===== src/rtl/display_fx_controller_if.sv =====
// Command port between game logic and the LED-matrix effects controller.
// The master side issues cursor/flash commands; the slave side accepts them.
interface display_fx_controller_if;
    logic       cmd_valid;
    logic       cmd_ready;
    logic [1:0] cmd_op;
    logic [5:0] cmd_pos;
    logic       cmd_color;
    logic [3:0] cmd_count;
    logic       flash_abort;

    modport master (
        output cmd_valid,
        output cmd_op,
        output cmd_pos,
        output cmd_color,
        output cmd_count,
        output flash_abort,
        input  cmd_ready
    );

    modport slave (
        input  cmd_valid,
        input  cmd_op,
        input  cmd_pos,
        input  cmd_color,
        input  cmd_count,
        input  flash_abort,
        output cmd_ready
    );
endinterface


===== src/rtl/display_fx_controller.sv =====
// Flicker clock generator and screen-flash / cursor-flicker sequencer for the
// 8x8 bicolour LED matrix scanner; all outputs are registered in scan_clk.
module display_fx_controller #(
    parameter int FLICKER_DIV = 64,
    parameter int DIV_W       = 8
) (
    input  logic                      scan_clk,
    input  logic                      rst_n_,
    display_fx_controller_if.slave    cmd,
    output logic                      flicker_clk,
    output logic                      screen_flicker_en,
    output logic                      point_flicker_en,
    output logic [5:0]                point_flicker_pos,
    output logic                      point_flicker_color,
    output logic                      busy,
    output logic                      flash_done
);

    typedef enum logic [1:0] {
        ST_IDLE       = 2'b00,
        ST_FLASH_SYNC = 2'b01,
        ST_FLASH      = 2'b10
    } state_e;

    localparam logic [1:0]       OP_NOP        = 2'b00;
    localparam logic [1:0]       OP_CURSOR_SET = 2'b01;
    localparam logic [1:0]       OP_CURSOR_OFF = 2'b10;
    localparam logic [1:0]       OP_FLASH      = 2'b11;
    localparam logic [DIV_W-1:0] DIV_LAST      = DIV_W'(FLICKER_DIV - 1);

    state_e           state_q, state_d;
    logic [DIV_W-1:0] div_cnt_q, div_cnt_d;
    logic             flicker_clk_q, flicker_clk_d;
    logic [3:0]       remaining_q, remaining_d;
    logic             cursor_en_q, cursor_en_d;
    logic [5:0]       pos_q, pos_d;
    logic             color_q, color_d;
    logic             screen_q, screen_d;
    logic             point_q, point_d;
    logic             busy_q, busy_d;
    logic             done_q, done_d;

    logic             cmd_ready;
    logic             accept;
    logic             div_wrap;
    logic             rise_evt;

    assign cmd_ready     = (state_q == ST_IDLE);
    assign cmd.cmd_ready = cmd_ready;

    always_comb begin
        div_wrap      = (div_cnt_q == DIV_LAST);
        div_cnt_d     = div_wrap ? '0 : div_cnt_q + 1'b1;
        flicker_clk_d = flicker_clk_q ^ div_wrap;
        rise_evt      = div_wrap && !flicker_clk_q;
        accept        = cmd.cmd_valid && cmd_ready;

        state_d     = state_q;
        remaining_d = remaining_q;
        cursor_en_d = cursor_en_q;
        pos_d       = pos_q;
        color_d     = color_q;
        screen_d    = screen_q;
        done_d      = 1'b0;

        case (state_q)
            ST_IDLE: begin
                if (accept) begin
                    case (cmd.cmd_op)
                        OP_NOP: ;
                        OP_CURSOR_SET: begin
                            cursor_en_d = 1'b1;
                            pos_d       = cmd.cmd_pos;
                            color_d     = cmd.cmd_color;
                        end
                        OP_CURSOR_OFF: cursor_en_d = 1'b0;
                        OP_FLASH: begin
                            if (cmd.cmd_count == 4'd0) begin
                                done_d = 1'b1;
                            end else begin
                                remaining_d = cmd.cmd_count;
                                state_d     = ST_FLASH_SYNC;
                            end
                        end
                        default: ;
                    endcase
                end
            end
            ST_FLASH_SYNC: begin
                if (cmd.flash_abort) begin
                    screen_d = 1'b0;
                    state_d  = ST_IDLE;
                end else if (rise_evt) begin
                    screen_d = 1'b1;
                    state_d  = ST_FLASH;
                end
            end
            ST_FLASH: begin
                // Each flash closes on a flicker_clk rise, so the enable spans whole red+green periods.
                if (cmd.flash_abort) begin
                    screen_d = 1'b0;
                    state_d  = ST_IDLE;
                end else if (rise_evt) begin
                    if (remaining_q > 4'd1) begin
                        remaining_d = remaining_q - 1'b1;
                    end else begin
                        remaining_d = 4'd0;
                        screen_d    = 1'b0;
                        done_d      = 1'b1;
                        state_d     = ST_IDLE;
                    end
                end
            end
            default: begin
                screen_d = 1'b0;
                state_d  = ST_IDLE;
            end
        endcase

        // Cursor stays dark from the edge the flash starts until one cycle after it ends.
        point_d = cursor_en_d && !screen_d && !screen_q;
        busy_d  = (state_d == ST_FLASH_SYNC) || (state_d == ST_FLASH);
    end

    always_ff @(posedge scan_clk or negedge rst_n_) begin
        if (!rst_n_) begin
            state_q       <= ST_IDLE;
            div_cnt_q     <= '0;
            flicker_clk_q <= 1'b0;
            remaining_q   <= 4'd0;
            cursor_en_q   <= 1'b0;
            pos_q         <= 6'd0;
            color_q       <= 1'b0;
            screen_q      <= 1'b0;
            point_q       <= 1'b0;
            busy_q        <= 1'b0;
            done_q        <= 1'b0;
        end else begin
            state_q       <= state_d;
            div_cnt_q     <= div_cnt_d;
            flicker_clk_q <= flicker_clk_d;
            remaining_q   <= remaining_d;
            cursor_en_q   <= cursor_en_d;
            pos_q         <= pos_d;
            color_q       <= color_d;
            screen_q      <= screen_d;
            point_q       <= point_d;
            busy_q        <= busy_d;
            done_q        <= done_d;
        end
    end

    assign flicker_clk         = flicker_clk_q;
    assign screen_flicker_en   = screen_q;
    assign point_flicker_en    = point_q;
    assign point_flicker_pos   = pos_q;
    assign point_flicker_color = color_q;
    assign busy                = busy_q;
    assign flash_done          = done_q;

endmodule


===== src/flat_wrapper.sv =====
// flat-port wrapper written by rule: the top's interface ports become plain ports
module display_fx_controller_flat 
#(
    parameter int FLICKER_DIV = 64,
    parameter int DIV_W       = 8
)
  (scan_clk, rst_n_, flicker_clk, screen_flicker_en, point_flicker_en, point_flicker_pos, point_flicker_color, busy, flash_done, cmd_cmd_valid, cmd_cmd_op, cmd_cmd_pos, cmd_cmd_color, cmd_cmd_count, cmd_flash_abort, cmd_cmd_ready);
  display_fx_controller_if cmd_i ();
  input  logic scan_clk;
  input  logic rst_n_;
  output logic flicker_clk;
  output logic screen_flicker_en;
  output logic point_flicker_en;
  output logic [5:0] point_flicker_pos;
  output logic point_flicker_color;
  output logic busy;
  output logic flash_done;
  input wire logic [$bits(cmd_i.cmd_valid)-1:0] cmd_cmd_valid;
  input wire logic [$bits(cmd_i.cmd_op)-1:0] cmd_cmd_op;
  input wire logic [$bits(cmd_i.cmd_pos)-1:0] cmd_cmd_pos;
  input wire logic [$bits(cmd_i.cmd_color)-1:0] cmd_cmd_color;
  input wire logic [$bits(cmd_i.cmd_count)-1:0] cmd_cmd_count;
  input wire logic [$bits(cmd_i.flash_abort)-1:0] cmd_flash_abort;
  output wire logic [$bits(cmd_i.cmd_ready)-1:0] cmd_cmd_ready;
  assign cmd_i.cmd_valid = cmd_cmd_valid;
  assign cmd_i.cmd_op = cmd_cmd_op;
  assign cmd_i.cmd_pos = cmd_cmd_pos;
  assign cmd_i.cmd_color = cmd_cmd_color;
  assign cmd_i.cmd_count = cmd_cmd_count;
  assign cmd_i.flash_abort = cmd_flash_abort;
  assign cmd_cmd_ready = cmd_i.cmd_ready;
  display_fx_controller #(.FLICKER_DIV(FLICKER_DIV), .DIV_W(DIV_W)) u_core (.scan_clk(scan_clk), .rst_n_(rst_n_), .cmd(cmd_i), .flicker_clk(flicker_clk), .screen_flicker_en(screen_flicker_en), .point_flicker_en(point_flicker_en), .point_flicker_pos(point_flicker_pos), .point_flicker_color(point_flicker_color), .busy(busy), .flash_done(flash_done));
endmodule

===== config.mk =====
export PLATFORM = asap7
export DESIGN_NAME = display_fx_controller_flat
export DESIGN_NICKNAME = d
export VERILOG_FILES = /design/src/rtl/display_fx_controller_if.sv /design/src/rtl/display_fx_controller.sv /design/src/flat_wrapper.sv
export SDC_FILE = /design/constraint.sdc
export NUM_CORES = 1
export LEC_CHECK = 0
export BUFFER_PORTS_ARGS = -buffer_cell BUFx2_ASAP7_75t_R
export CORE_ASPECT_RATIO = 0.8
export CORE_UTILIZATION = 55
export CORNER = TC
export CTS_CLUSTER_SIZE = 24
export DETAILED_ROUTE_END_ITERATION = 16
export GPL_TIMING_DRIVEN = 0
export MAX_ROUTING_LAYER = M5
export PLACE_DENSITY = 0.81
export RECOVER_POWER = 100
export SYNTH_ARGS = -nofsm -noshare
export SYNTH_HDL_FRONTEND = slang
export SYNTH_SLANG_ARGS = --single-unit

===== constraint.sdc =====
# times in ps, capacitances in fF
create_clock -name scan_clk -period 380 [get_ports scan_clk]
set_input_delay 19 -clock scan_clk [delete_from_list [all_inputs] [get_ports scan_clk]]
set_output_delay 19 -clock scan_clk [all_outputs]
set_load 1 [all_outputs]

==> Yosys cells after proc, flatten, opt, wreduce, memory -nomap -nowiden <==
Cells that the tools add are included.
{ "totals": {"ff_bits": 27, "input_bits": 17, "out_inout_bits": 13} }
{ "classes": {"n_addsub": 2, "n_lt_le_gt_ge": 1, "eq_ne": 13, "muxes": 33, "bitwise_logic": 1, "reduce_logical": 13} }
{ "op_table": {"columns": ["cell", "count"], "rows": [
  ["$mux W4", 6],
  ["$mux W2", 8],
  ["$mux W1", 13],
  ["$add A8 B1 Y8 const B", 1],
  ["$eq A2 B2 Y1 const B", 4],
  ["$eq A8 B6 Y1 const B", 1],
  ["$mux W8", 1],
  ["$ne A2 B2 Y1 const B", 4],
  ["$pmux W4 S2", 1],
  ["$eq A2 B1 Y1 const B", 3],
  ["$pmux W2 S3", 1],
  ["$reduce_and A6 Y1", 1],
  ["$gt A4 B1 Y1 const B", 1],
  ["$logic_and A1 B1 Y1", 4],
  ["$logic_not A4 Y1", 1],
  ["$pmux W1 S2", 2],
  ["$sub A4 B1 Y4 const B", 1],
  ["$logic_not A1 Y1", 3],
  ["$pmux W1 S3", 1],
  ["$reduce_and A3 Y1", 1],
  ["$logic_not A2 Y1", 1],
  ["$ne A2 B1 Y1 const B", 1],
  ["$reduce_bool A2 Y1", 1],
  ["$logic_or A1 B1 Y1", 1],
  ["$xor A1 B1 Y1", 1]
]} }

==> Longest topological paths before layout <==
Gate-level depths: netlist of the first run.
{ "depth": {"depth_word": 8, "mapped_depth": 6, "depth_no_buf": 5} }

==> Least setup slack after synthesis of the first run <==
Ideal clock, no wire load.
{ "synth_timing": {"path_kind": "register -> register", "start": "register u_core.div_cnt_q[0]", "end": "register u_core.screen_q (netlist: u_core.screen_flicker_en)", "arrival_ps": 288.8, "slack_ps": 82.8, "stages_incl_launch_ff": 7, "n_path_buf": 1, "period_less_slack_ps": 297.2, "cell_sequence": "DFFASRHQNx1 OR5x1 OR5x1 BUFx3 OR2x2 AO32x1 AO22x2"} }
{ "synth_between": {"elab_chain_cells": 5} }
{ "synth_lines": {"columns": ["element", "line", "source"], "rows": [
  ["from (decl)", "display_fx_controller.sv:32", "logic [DIV_W-1:0] div_cnt_q, div_cnt_d;"],
  ["from (signal assigned)", "display_fx_controller.sv:140", "div_cnt_q <= div_cnt_d;"],
  ["$eq A8 B6 Y1 *", "display_fx_controller.sv:52", "div_wrap = (div_cnt_q == DIV_LAST);"],
  ["$logic_and A1 B1 Y1 *", "display_fx_controller.sv:55", "rise_evt = div_wrap && !flicker_clk_q;"],
  ["$mux W1 (on tied branches)", "display_fx_controller.sv:103, display_fx_controller.sv:93", null],
  ["$mux W1 (on tied branches)", "display_fx_controller.sv:100, display_fx_controller.sv:90", null],
  ["$pmux W1 S3 *", "display_fx_controller.sv:66", "case (state_q)"],
  ["via u_core.screen_d", "display_fx_controller.sv:38", "logic screen_q, screen_d;"],
  ["to (signal assigned)", "display_fx_controller.sv:146", "screen_q <= screen_d;"],
  ["to (decl)", "display_fx_controller.sv:38", null]
]} }
Mark *: on every way through the listed nets, which the timed path passes. The rest lies on a longest branch.
A chain may end at the register's enable or synchronous reset.

==> Worst setup path after layout of the first run <==
{ "layout_timing": {"start": "register u_core.div_cnt_q[0]", "end": "register u_core.remaining_q[3]"} }
{ "layout_between": {"elab_chain_cells": 4} }
{ "layout_lines": {"columns": ["element", "line", "source"], "rows": [
  ["$eq A8 B6 Y1", "display_fx_controller.sv:52", null],
  ["$logic_and A1 B1 Y1", "display_fx_controller.sv:55", null],
  ["$ne A2 B1 Y1 (no source line)", null, null],
  ["$reduce_and A6 Y1 (no source line)", null, null],
  ["to (signal assigned)", "display_fx_controller.sv:142", "remaining_q <= remaining_d;"],
  ["to (decl)", "display_fx_controller.sv:34", "logic [3:0] remaining_q, remaining_d;"]
]} }
No other way between the ends.

==> impl_metrics.json, run 1 <==
{
  "synth.largest_area_cell": "DFFASRHQNx1",
  "grt_pass1_vias": 1422,
  "routedWlPerCell_um": 1.38,
  "fin_skew_ps": 6.71,
  "drt_drc_violations_left": 0,
  "cts_buffer_depth": 2,
  "clockRootBuffer": "BUFx2",
  "arrival_ps": 377,
  "num_vias": 1473,
  "status": "completed",
  "leakage_nw": 17.5,
  "syn_area_per_cell_sq_um": 0.148,
  "stdcell_area_sq_um": 25.6,
  "nNetsFinal": 230,
  "grt_max_degree": 28,
  "ys.flop_type": "DFFASRHQNx1",
  "ctsHoldBuffers": 22,
  "numCtsBuffers": 3,
  "postCtsResizedCells": 0,
  "worst_slack_ps": 53.2,
  "crit_path_max_fanout": 7,
  "dieHeight_um": 7.31,
  "drt_wl_total_um": 345,
  "port_buffers": 29,
  "holdWs_ps": 0.752,
  "globalRouteTotalUtil_pct": 9.43,
  "die_area_sq_um": 63.1,
  "ys_ff_latch": 27,
  "synth.distinct_cells": 25,
  "hp-class": "primary input to flop",
  "layout-drive-gt1-share_pct": 35.8,
  "detail-route-antenna-nets": 0,
  "cts_htree_levels": 1,
  "powerDensity_nw_per_um2": 6280,
  "area_delta_synth_final_pct": 32.3,
  "period_share_pct": 86.0,
  "hpwl_um": 252,
  "yosysMostFrequentCell": "DFFASRHQNx1",
  "place.gp.congestion": 0.572,
  "grt_pass1_wl_um": 588,
  "cts.clk_slew.worst_paths_ps": 49,
  "rows": 19,
  "synth_area_sq_um": 19.4,
  "synth_top_area_share_pct": 52.8,
  "core-area_sq_um": 33.8,
  "grt_setup_unrepaired": "false",
  "setup_viol_count_final": 0,
  "cts_tree": "done",
  "setup_tns_ps": 0,
  "slew_headroom_pct": 63.7,
  "grt_overflow_total": 0,
  "place_ws_ps": 67.7,
  "required_ps": 430,
  "clock_latency_ps": 54,
  "first_iter_violations": 4,
  "cp-start-kind": "flop",
  "io_pins": 30,
  "synth_common_cells": "DFFASRHQNx1, INVx1, AO21x1",
  "setup.worst_path.class": "flop to flop",
  "synth.yosys.seq_area_share_pct": 52.8,
  "crit_chain": "OR5x1 > OR5x1 > BUFx2 > OAI21x1 > OAI21x1 > AO32x1",
  "async_flop_share_pct": 100,
  "cap_violations": 0,
  "dpl-instance-area_sq_um": 23.7,
  "slowest_delay_ps": 84,
  "fmax_ghz": 3.06,
  "diodes": 0,
  "period_minus_slack_ps": 327,
  "worst_pin_slew_ps": 116,
  "ir_drop_mv": 2.59,
  "netlist_top_cells_area": "DFFASRHQNx1, INVx1, OAI21x1",
  "yosysWarnings": 1,
  "finalHoldViolCount": 0,
  "cts.sink_count": 27,
  "cts_setup_buffers": 0,
  "worst_path_max_delay_cell": "DFFASRHQNx1",
  "endpoint_kind": "flop",
  "syn_inst": 131,
  "die_w_um": 8.64,
  "fin_util_pct": 75.8,
  "drv_slew": 0,
  "vias_per_cell": 5.89,
  "start_util_pct": 57.3,
  "first_pass_iters": 2
}
## worst max-delay path, delay by kind of cell, from the launching register on
kind	cells	cell delay (ps)
DFF	1	84
AOI/OAI and AO/OA	3	90
and+or+nand+nor	2	117
buffers and inverters	1	31
## area by class of cell
cell class | count | area, sq um
buffer | 3 | 0.219
clock buffer | 3 | 0.219
clock inverter | 1 | 0.0875
fill | 174 | 8.16
inverter | 26 | 1.14
multi-input combinational | 74 | 7.73
sequential | 27 | 10.2
tap | 38 | 1.11
tie | 27 | 1.18
timing repair buffer | 51 | 3.72
## per-layer routing
layer  up-vias  wire length [um]  GRT usage (%)
M1         572                 -              -
M6           0                 0              -
M5           0                21           3.27
M4          23                30           1.48
M3         104               168           15.5
M2         774               124           15.0
M7           -                 0              -
## final timing paths
kind | from | end | slack, ps | cells past startpoint
setup / recovery | u_core.div_cnt_q[0] | u_core.remaining_q[3] | 53 | 6
hold / removal | cmd_cmd_count[3] | u_core.remaining_q[3] | 0.8 | 3
setup reg to reg | u_core.div_cnt_q[0] | u_core.remaining_q[3] | 53 | 6
hold reg to reg | u_core.div_cnt_q[0] | u_core.div_cnt_q[0] | 59 | 0
max in group asynchronous | rst_n_ | u_core.point_flicker_en | 342 | 3
min in group asynchronous | rst_n_ | u_core.div_cnt_q[5] | 6 | 3
## cells in the final DEF, fill, tap and decap left out
cell,count
AO32x1,5
OR3x1,3
AND5x1,1
DFFASRHQNx1,27
AND3x1,5
OA21x2,5
OR2x2,3
AO221x1,1
OR4x1,3
OR5x1,2
OAI21x1,8
AO22x2,1
AND4x1,3
XNOR2x2,2
INVx1,26
NOR2x1,9
BUFx2,57
XOR2x2,4
INVx4,1
AOI21x1,1
AO21x1,10
AO22x1,1
TIEHIx1,27
AND2x2,3
NAND2x1,4
## sequential cells by signal (all words and copies together), names as in the netlist
register                    count
u_core.busy                     1
u_core.cursor_en_q              1
u_core.div_cnt_q                8
u_core.flash_done               1
u_core.flicker_clk              1
u_core.point_flicker_color      1
u_core.point_flicker_en         1
u_core.point_flicker_pos        6
u_core.remaining_q              4
u_core.screen_flicker_en        1
u_core.state_q                  2
## metrics by stage
| stage | std cells | total power [mW] |
|---|---|---|
| 6_report | 250 | 0.161 |
| 3_5_place_dp | 224 | 0.123 |
| 2_1_floorplan | 157 | 0.108 |
| 5_1_grt | 250 | 0.166 |
| 3_3_place_gp | 224 | 0.122 |
| 4_1_cts | 250 | 0.161 |
## kinds of logic (layout without fill, tap and decap cells)
kind of cell              Yosys count  count (layout)  share of synthesized area [%]
and+or+nand+nor                    36              36                           17.2
buffers and inverters              29              84                           7.07
other                               1              27                          0.226
xor gates and xnor gates            6               6                           4.97
DFF                                27              27                           52.8
AOI/OAI and AO/OA                  32              32                           17.8
## power breakdown
part / internal, mW / leakage, nW / switching (mW) / total, mW
sequential: 0.0727 / 4.45 / 0.00788 / 0.0806
clock: 0.00958 / 0.307 / 0.0263 / 0.0359
combinational: 0.0236 / 12.7 / 0.0208 / 0.0444
total: 0.106 / 17.5 / 0.0549 / 0.161
(Power assumes the default switching activity.)
==> run 2: changes to the inputs <==
--- a/config.mk
+++ b/config.mk
@@ -15,6 +15,7 @@
 export MAX_ROUTING_LAYER = M5
 export PLACE_DENSITY = 0.81
 export RECOVER_POWER = 100
+export REMOVE_ABC_BUFFERS = 1
 export SYNTH_ARGS = -nofsm -noshare
 export SYNTH_HDL_FRONTEND = slang
 export SYNTH_SLANG_ARGS = --single-unit
==> run 2 against run 1 <==
Worst hold slack better by 1.2 ps. Design area down 0.57%. Core utilization down 0.43 points. Register-to-register slack worse by 4 ps. Critical endpoint unchanged. Highest routed layer unchanged.
==> impl_metrics.json, run 2 (synthesis results as in run 1) <==
{
  "area_delta_synth_final_pct": 31.5,
  "largest_reg_flops": 8,
  "place.gp.congestion": 0.574,
  "final_cell_mix": "BUFx2, DFFASRHQNx1, TIEHIx1",
  "fillerInstances": 195,
  "finalHoldViolCount": 0,
  "hp-class": "primary input to flop",
  "vias_per_cell": 5.82,
  "grt_max_degree": 28,
  "required_ps": 430,
  "start_util_pct": 57.3,
  "worst_path_max_delay_cell": "DFFASRHQNx1",
  "fin_skew_ps": 5.04,
  "cts_buffer_depth": 2,
  "rows": 19,
  "diodes": 0,
  "numCtsBuffers": 3,
  "cts_tree": "done",
  "status": "completed",
  "grt_overflow_total": 0,
  "powerDensity_nw_per_um2": 6260,
  "cts.sink_count": 27,
  "cp-start-kind": "flop",
  "setup.worst_path.class": "flop to flop",
  "slew_headroom_pct": 60.6,
  "gr-usage-m2_pct": 15.1,
  "cap_violations": 0,
  "io_pins": 30,
  "grt_pass1_vias": 1392,
  "ir_drop_mv": 2.27,
  "routedWlPerCell_um": 1.33,
  "setup_tns_ps": 0,
  "clock_latency_ps": 52,
  "postCtsResizedCells": 0,
  "period_share_pct": 87.0,
  "globalRouteTotalUtil_pct": 9.37,
  "num_vias": 1443,
  "grt_pass1_wl_um": 583,
  "first_pass_iters": 3,
  "first_iter_violations": 42,
  "max_flop_register": "u_core.div_cnt_q",
  "m3_usage_pct": 15.3,
  "grtUsagem4_pct": 1.61,
  "detail-route-antenna-nets": 0,
  "dieHeight_um": 7.31,
  "busiest_layer": "M3",
  "slowest_delay_ps": 84,
  "drv_slew": 0,
  "port_buffers": 29,
  "layout-drive-gt1-share_pct": 35.2,
  "drt_wl_total_um": 331,
  "power_mw": 0.159,
  "hpwl_um": 245,
  "setup_viol_count_final": 0,
  "drt_drc_violations_left": 0,
  "crit_path_max_fanout": 7,
  "crit_chain": "OR5x1 > OR5x1 > OAI21x1 > OAI21x1 > AO32x1",
  "arrival_ps": 381,
  "cts.clk_slew.worst_paths_ps": 47,
  "worst_pin_slew_ps": 126,
  "clockRootBuffer": "BUFx2",
  "core-area_sq_um": 33.8,
  "final_common_cell": "BUFx2",
  "endpoint_kind": "flop",
  "die_area_sq_um": 63.1,
  "period_minus_slack_ps": 330,
  "leakage_nw": 17.2,
  "grt_setup_unrepaired": "false",
  "nNetsFinal": 228,
  "die_w_um": 8.64,
  "fmax_ghz": 3.03,
  "cts_htree_levels": 1
}
## run 2: cell types whose count changed in the layout (fill, tap and decap cells not counted)
cell / delta
BUFx2: -2
## run 2: final cells by class
cell class | count | area (sq um) | share of cell area (%)
clock inverter | 1 | 0.0875 | 0.343
sequential | 27 | 10.2 | 40.2
timing repair buffer | 52 | 3.79 | 14.9
tap | 38 | 1.11 | 4.35
multi-input combinational | 74 | 7.73 | 30.3
clock buffer | 3 | 0.219 | 0.858
tie | 27 | 1.18 | 4.63
inverter | 26 | 1.14 | 4.46
## run 2: worst paths after layout
path                                             to  slack (ps)           startpoint  cells past startpoint
max in group asynchronous   u_core.point_flicker_en         343               rst_n_                      3
min in group asynchronous     u_core.remaining_q[1]           5               rst_n_                      3
setup reg to reg              u_core.remaining_q[3]          50  u_core.div_cnt_q[0]                      5
setup / recovery              u_core.remaining_q[3]          50  u_core.div_cnt_q[0]                      5
hold reg to reg                 u_core.div_cnt_q[0]          59  u_core.div_cnt_q[0]                      0
hold / removal             u_core.screen_flicker_en           2      cmd_flash_abort                      4
## run 2: where the power goes
group / internal (mW) / total (mW) / switching [mW]
logic: 0.0234 / 0.0431 / 0.0197
clock network: 0.00958 / 0.0353 / 0.0258
registers: 0.0727 / 0.0810 / 0.00830
total: 0.106 / 0.159 / 0.0537
## run 2: metrics by stage
stage / hold WS, ps / cells / setup WS [ps] / util [%] / cell area, sq um
2_1_floorplan: -2.16 / 154 / 76.3 / - / 20.3
3_3_place_gp: 41.2 / 221 / 61.5 / 69.5 / 23.5
3_5_place_dp: 42.0 / 221 / 57.8 / 69.5 / 23.5
4_1_cts: 1.08 / 248 / 50.6 / 75.4 / 25.5
5_1_grt: 1.67 / 248 / 41.0 / 75.4 / 25.5
6_report: 1.95 / 248 / 49.6 / 75.4 / 25.5
## run 2: metal layers
metal / share of wire, % / wire length [um]
M2: 37 / 123
M3: 49 / 162
M4: 8.2 / 27
M5: 5.4 / 18
M6: 0 / 0
M7: 0 / 0
## run 2: what timing repair did
| item | in CTS | in global routing |
|---|---|---|
| setup buffers | 0 | 0 |
| hold buffers | 23 | 0 |
| hold endpoints to repair | 41 | 0 |
## run 2: worst max-delay path, delay by kind of cell, from the launching register on
| family | cells | cell delay [ps] |
|---|---|---|
| AND/OR/NAND/NOR | 2 | 142 |
| flip-flops | 1 | 84 |
| AO/OA/AOI/OAI | 3 | 101 |
==> run 3: changes to the inputs <==
==> constraint.sdc (replaced) <==
# times in ps, capacitances in fF
create_clock -name scan_clk -period 380 [get_ports scan_clk]
set_input_delay 38 -clock scan_clk [delete_from_list [all_inputs] [get_ports scan_clk]]
set_output_delay 38 -clock scan_clk [all_outputs]
set_load 1 [all_outputs]
==> run 3 against run 2 <==
Worst hold slack improved by 0.96 ps. Clock skew down 0.11 ps. Via count decreased by 4.2%. Core utilization is 3.5 points lower. Power fell by 2.0%. Routed wire length decreased by 3.9%. Die area did not move. Combinational power down 7.2%. Non-clock buffer count is 16 lower. Largest cell class unchanged. Largest power group unchanged. Highest routed layer unchanged.
==> impl_metrics.json, run 3 (synthesis results as in run 1) <==
{
  "fmax_ghz": 3.03,
  "period_minus_slack_ps": 330,
  "setup_viol_count_final": 0,
  "grt_overflow_total": 0,
  "core-area_sq_um": 33.8,
  "status": "completed",
  "dieHeight_um": 7.31,
  "cp-start-kind": "flop",
  "num_vias": 1383,
  "cts_tree": "done",
  "fillerInstances": 193,
  "hpwl_um": 245,
  "place.gp.congestion": 0.574,
  "grt_setup_unrepaired": "false",
  "largest_reg_flops": 8,
  "first_pass_iters": 2,
  "crit_chain": "OR5x1 > OR5x1 > OAI21x1 > OAI21x1 > AO32x1",
  "place_ws_ps": 57.8,
  "cap_violations": 0,
  "p_switching_mw": 0.0529,
  "final_cell_mix": "BUFx2, DFFASRHQNx1, TIEHIx1",
  "cts_htree_levels": 1,
  "worst_path_max_delay_cell": "DFFASRHQNx1",
  "slowest_delay_ps": 84,
  "clock_latency_ps": 52,
  "required_ps": 430,
  "grt_pass1_wl_um": 552,
  "area_delta_synth_final_pct": 25.5,
  "drt_drc_violations_left": 0,
  "leakage_nw": 16.1,
  "dp_cells": 221,
  "layout-drive-gt1-share_pct": 29.9,
  "fin_cells": 232,
  "setup.worst_path.class": "flop to flop",
  "cts.clk_slew.worst_paths_ps": 47,
  "p_seq_share_pct": 51.8,
  "nNetsFinal": 212,
  "fin_skew_ps": 4.92,
  "max_flop_register": "u_core.div_cnt_q",
  "drv_slew": 0,
  "io_pins": 30,
  "diodes": 0,
  "routedWlPerCell_um": 1.37,
  "rows": 19,
  "power_mw": 0.156,
  "worst_pin_slew_ps": 122,
  "grt_max_degree": 28,
  "start_util_pct": 57.3,
  "swShare_pct": 33.8,
  "grt_pass1_vias": 1318,
  "period_share_pct": 86.8,
  "worst_slack_ps": 50.0,
  "ctsHoldBuffers": 7,
  "die_area_sq_um": 63.1,
  "finalHoldViolCount": 0,
  "cellInternalPower_mw": 0.103,
  "combPwrFrac_pct": 25.6,
  "seq_area_sq_um": 10.2,
  "vias_per_cell": 5.96,
  "globalRouteTotalUtil_pct": 8.88,
  "crit_path_max_fanout": 7,
  "detail-route-antenna-nets": 0,
  "drt_wl_total_um": 318,
  "port_buffers": 29,
  "endpoint_kind": "flop",
  "pwr-share-clk_pct": 22.6,
  "postCtsResizedCells": 0,
  "setup_tns_ps": 0,
  "slew_headroom_pct": 61.9,
  "ir_drop_mv": 2.21,
  "powerDensity_nw_per_um2": 6430,
  "cts_setup_buffers": 0,
  "arrival_ps": 380,
  "cts.sink_count": 27,
  "multi_input_area_sq_um": 7.73,
  "numCtsBuffers": 3,
  "cts_buffer_depth": 2,
  "clockRootBuffer": "BUFx2",
  "die_w_um": 8.64,
  "hp-class": "primary input to flop",
  "first_iter_violations": 30,
  "final_common_cell": "BUFx2"
}
[run 3: changes by cell type in the layout (fill, tap and decap cells not counted), sizes merged]
cell  previous run  this run
BUF             55        39
[run 3: path summary, 6_finish.rpt]
path / from / depth (start not counted) / endpoint / slack, ps
setup / recovery: u_core.div_cnt_q[0] / 5 / u_core.remaining_q[3] / 50
hold / removal: cmd_cmd_count[3] / 2 / u_core.remaining_q[3] / 3
setup reg to reg: u_core.div_cnt_q[0] / 5 / u_core.remaining_q[3] / 50
hold reg to reg: u_core.div_cnt_q[0] / 0 / u_core.div_cnt_q[0] / 59
max in group asynchronous: rst_n_ / 2 / u_core.state_q[0] / 340
min in group asynchronous: rst_n_ / 2 / u_core.remaining_q[1] / 11
[run 3: power groups by stage]
stage               combinational, mW  clock, mW  sequential [mW]
floorplan                      0.0257          0           0.0823
global placement               0.0383          0           0.0830
detailed placement             0.0388          0           0.0833
CTS                            0.0402     0.0362           0.0810
global route                   0.0424     0.0384           0.0816
finish                         0.0400     0.0353           0.0810
[run 3: layout make-up]
class / instances / area share [%]
repair buffers: 36 / 10.8
clock inverters: 1 / 0.360
inverters: 26 / 4.68
flip-flops and latches: 27 / 42.1
clock buffers: 3 / 0.899
tie cells: 27 / 4.86
well taps: 38 / 4.56
multi-input cells: 74 / 31.8
[run 3: stage by stage]
step	hold slack, ps	area (sq um)	util [%]
2_1_floorplan	16.8	20.3	-
3_3_place_gp	58.3	23.5	69.5
3_5_place_dp	59.3	23.5	69.5
4_1_cts	2.14	24.3	72.0
5_1_grt	1.07	24.3	72.0
6_report	2.91	24.3	72.0
[run 3: per-layer routing]
metal  track usage, %  wire [um]
M7                  -          0
M6                  -          0
M5               2.83         16
M4               1.61         29
M3               14.1        153
M2               14.7        118
[run 3: worst max-delay path, delay by kind of cell, from the launching register on]
kind	cells	cell delay, ps
compound gates	3	101
flops	1	84
simple gates	2	142
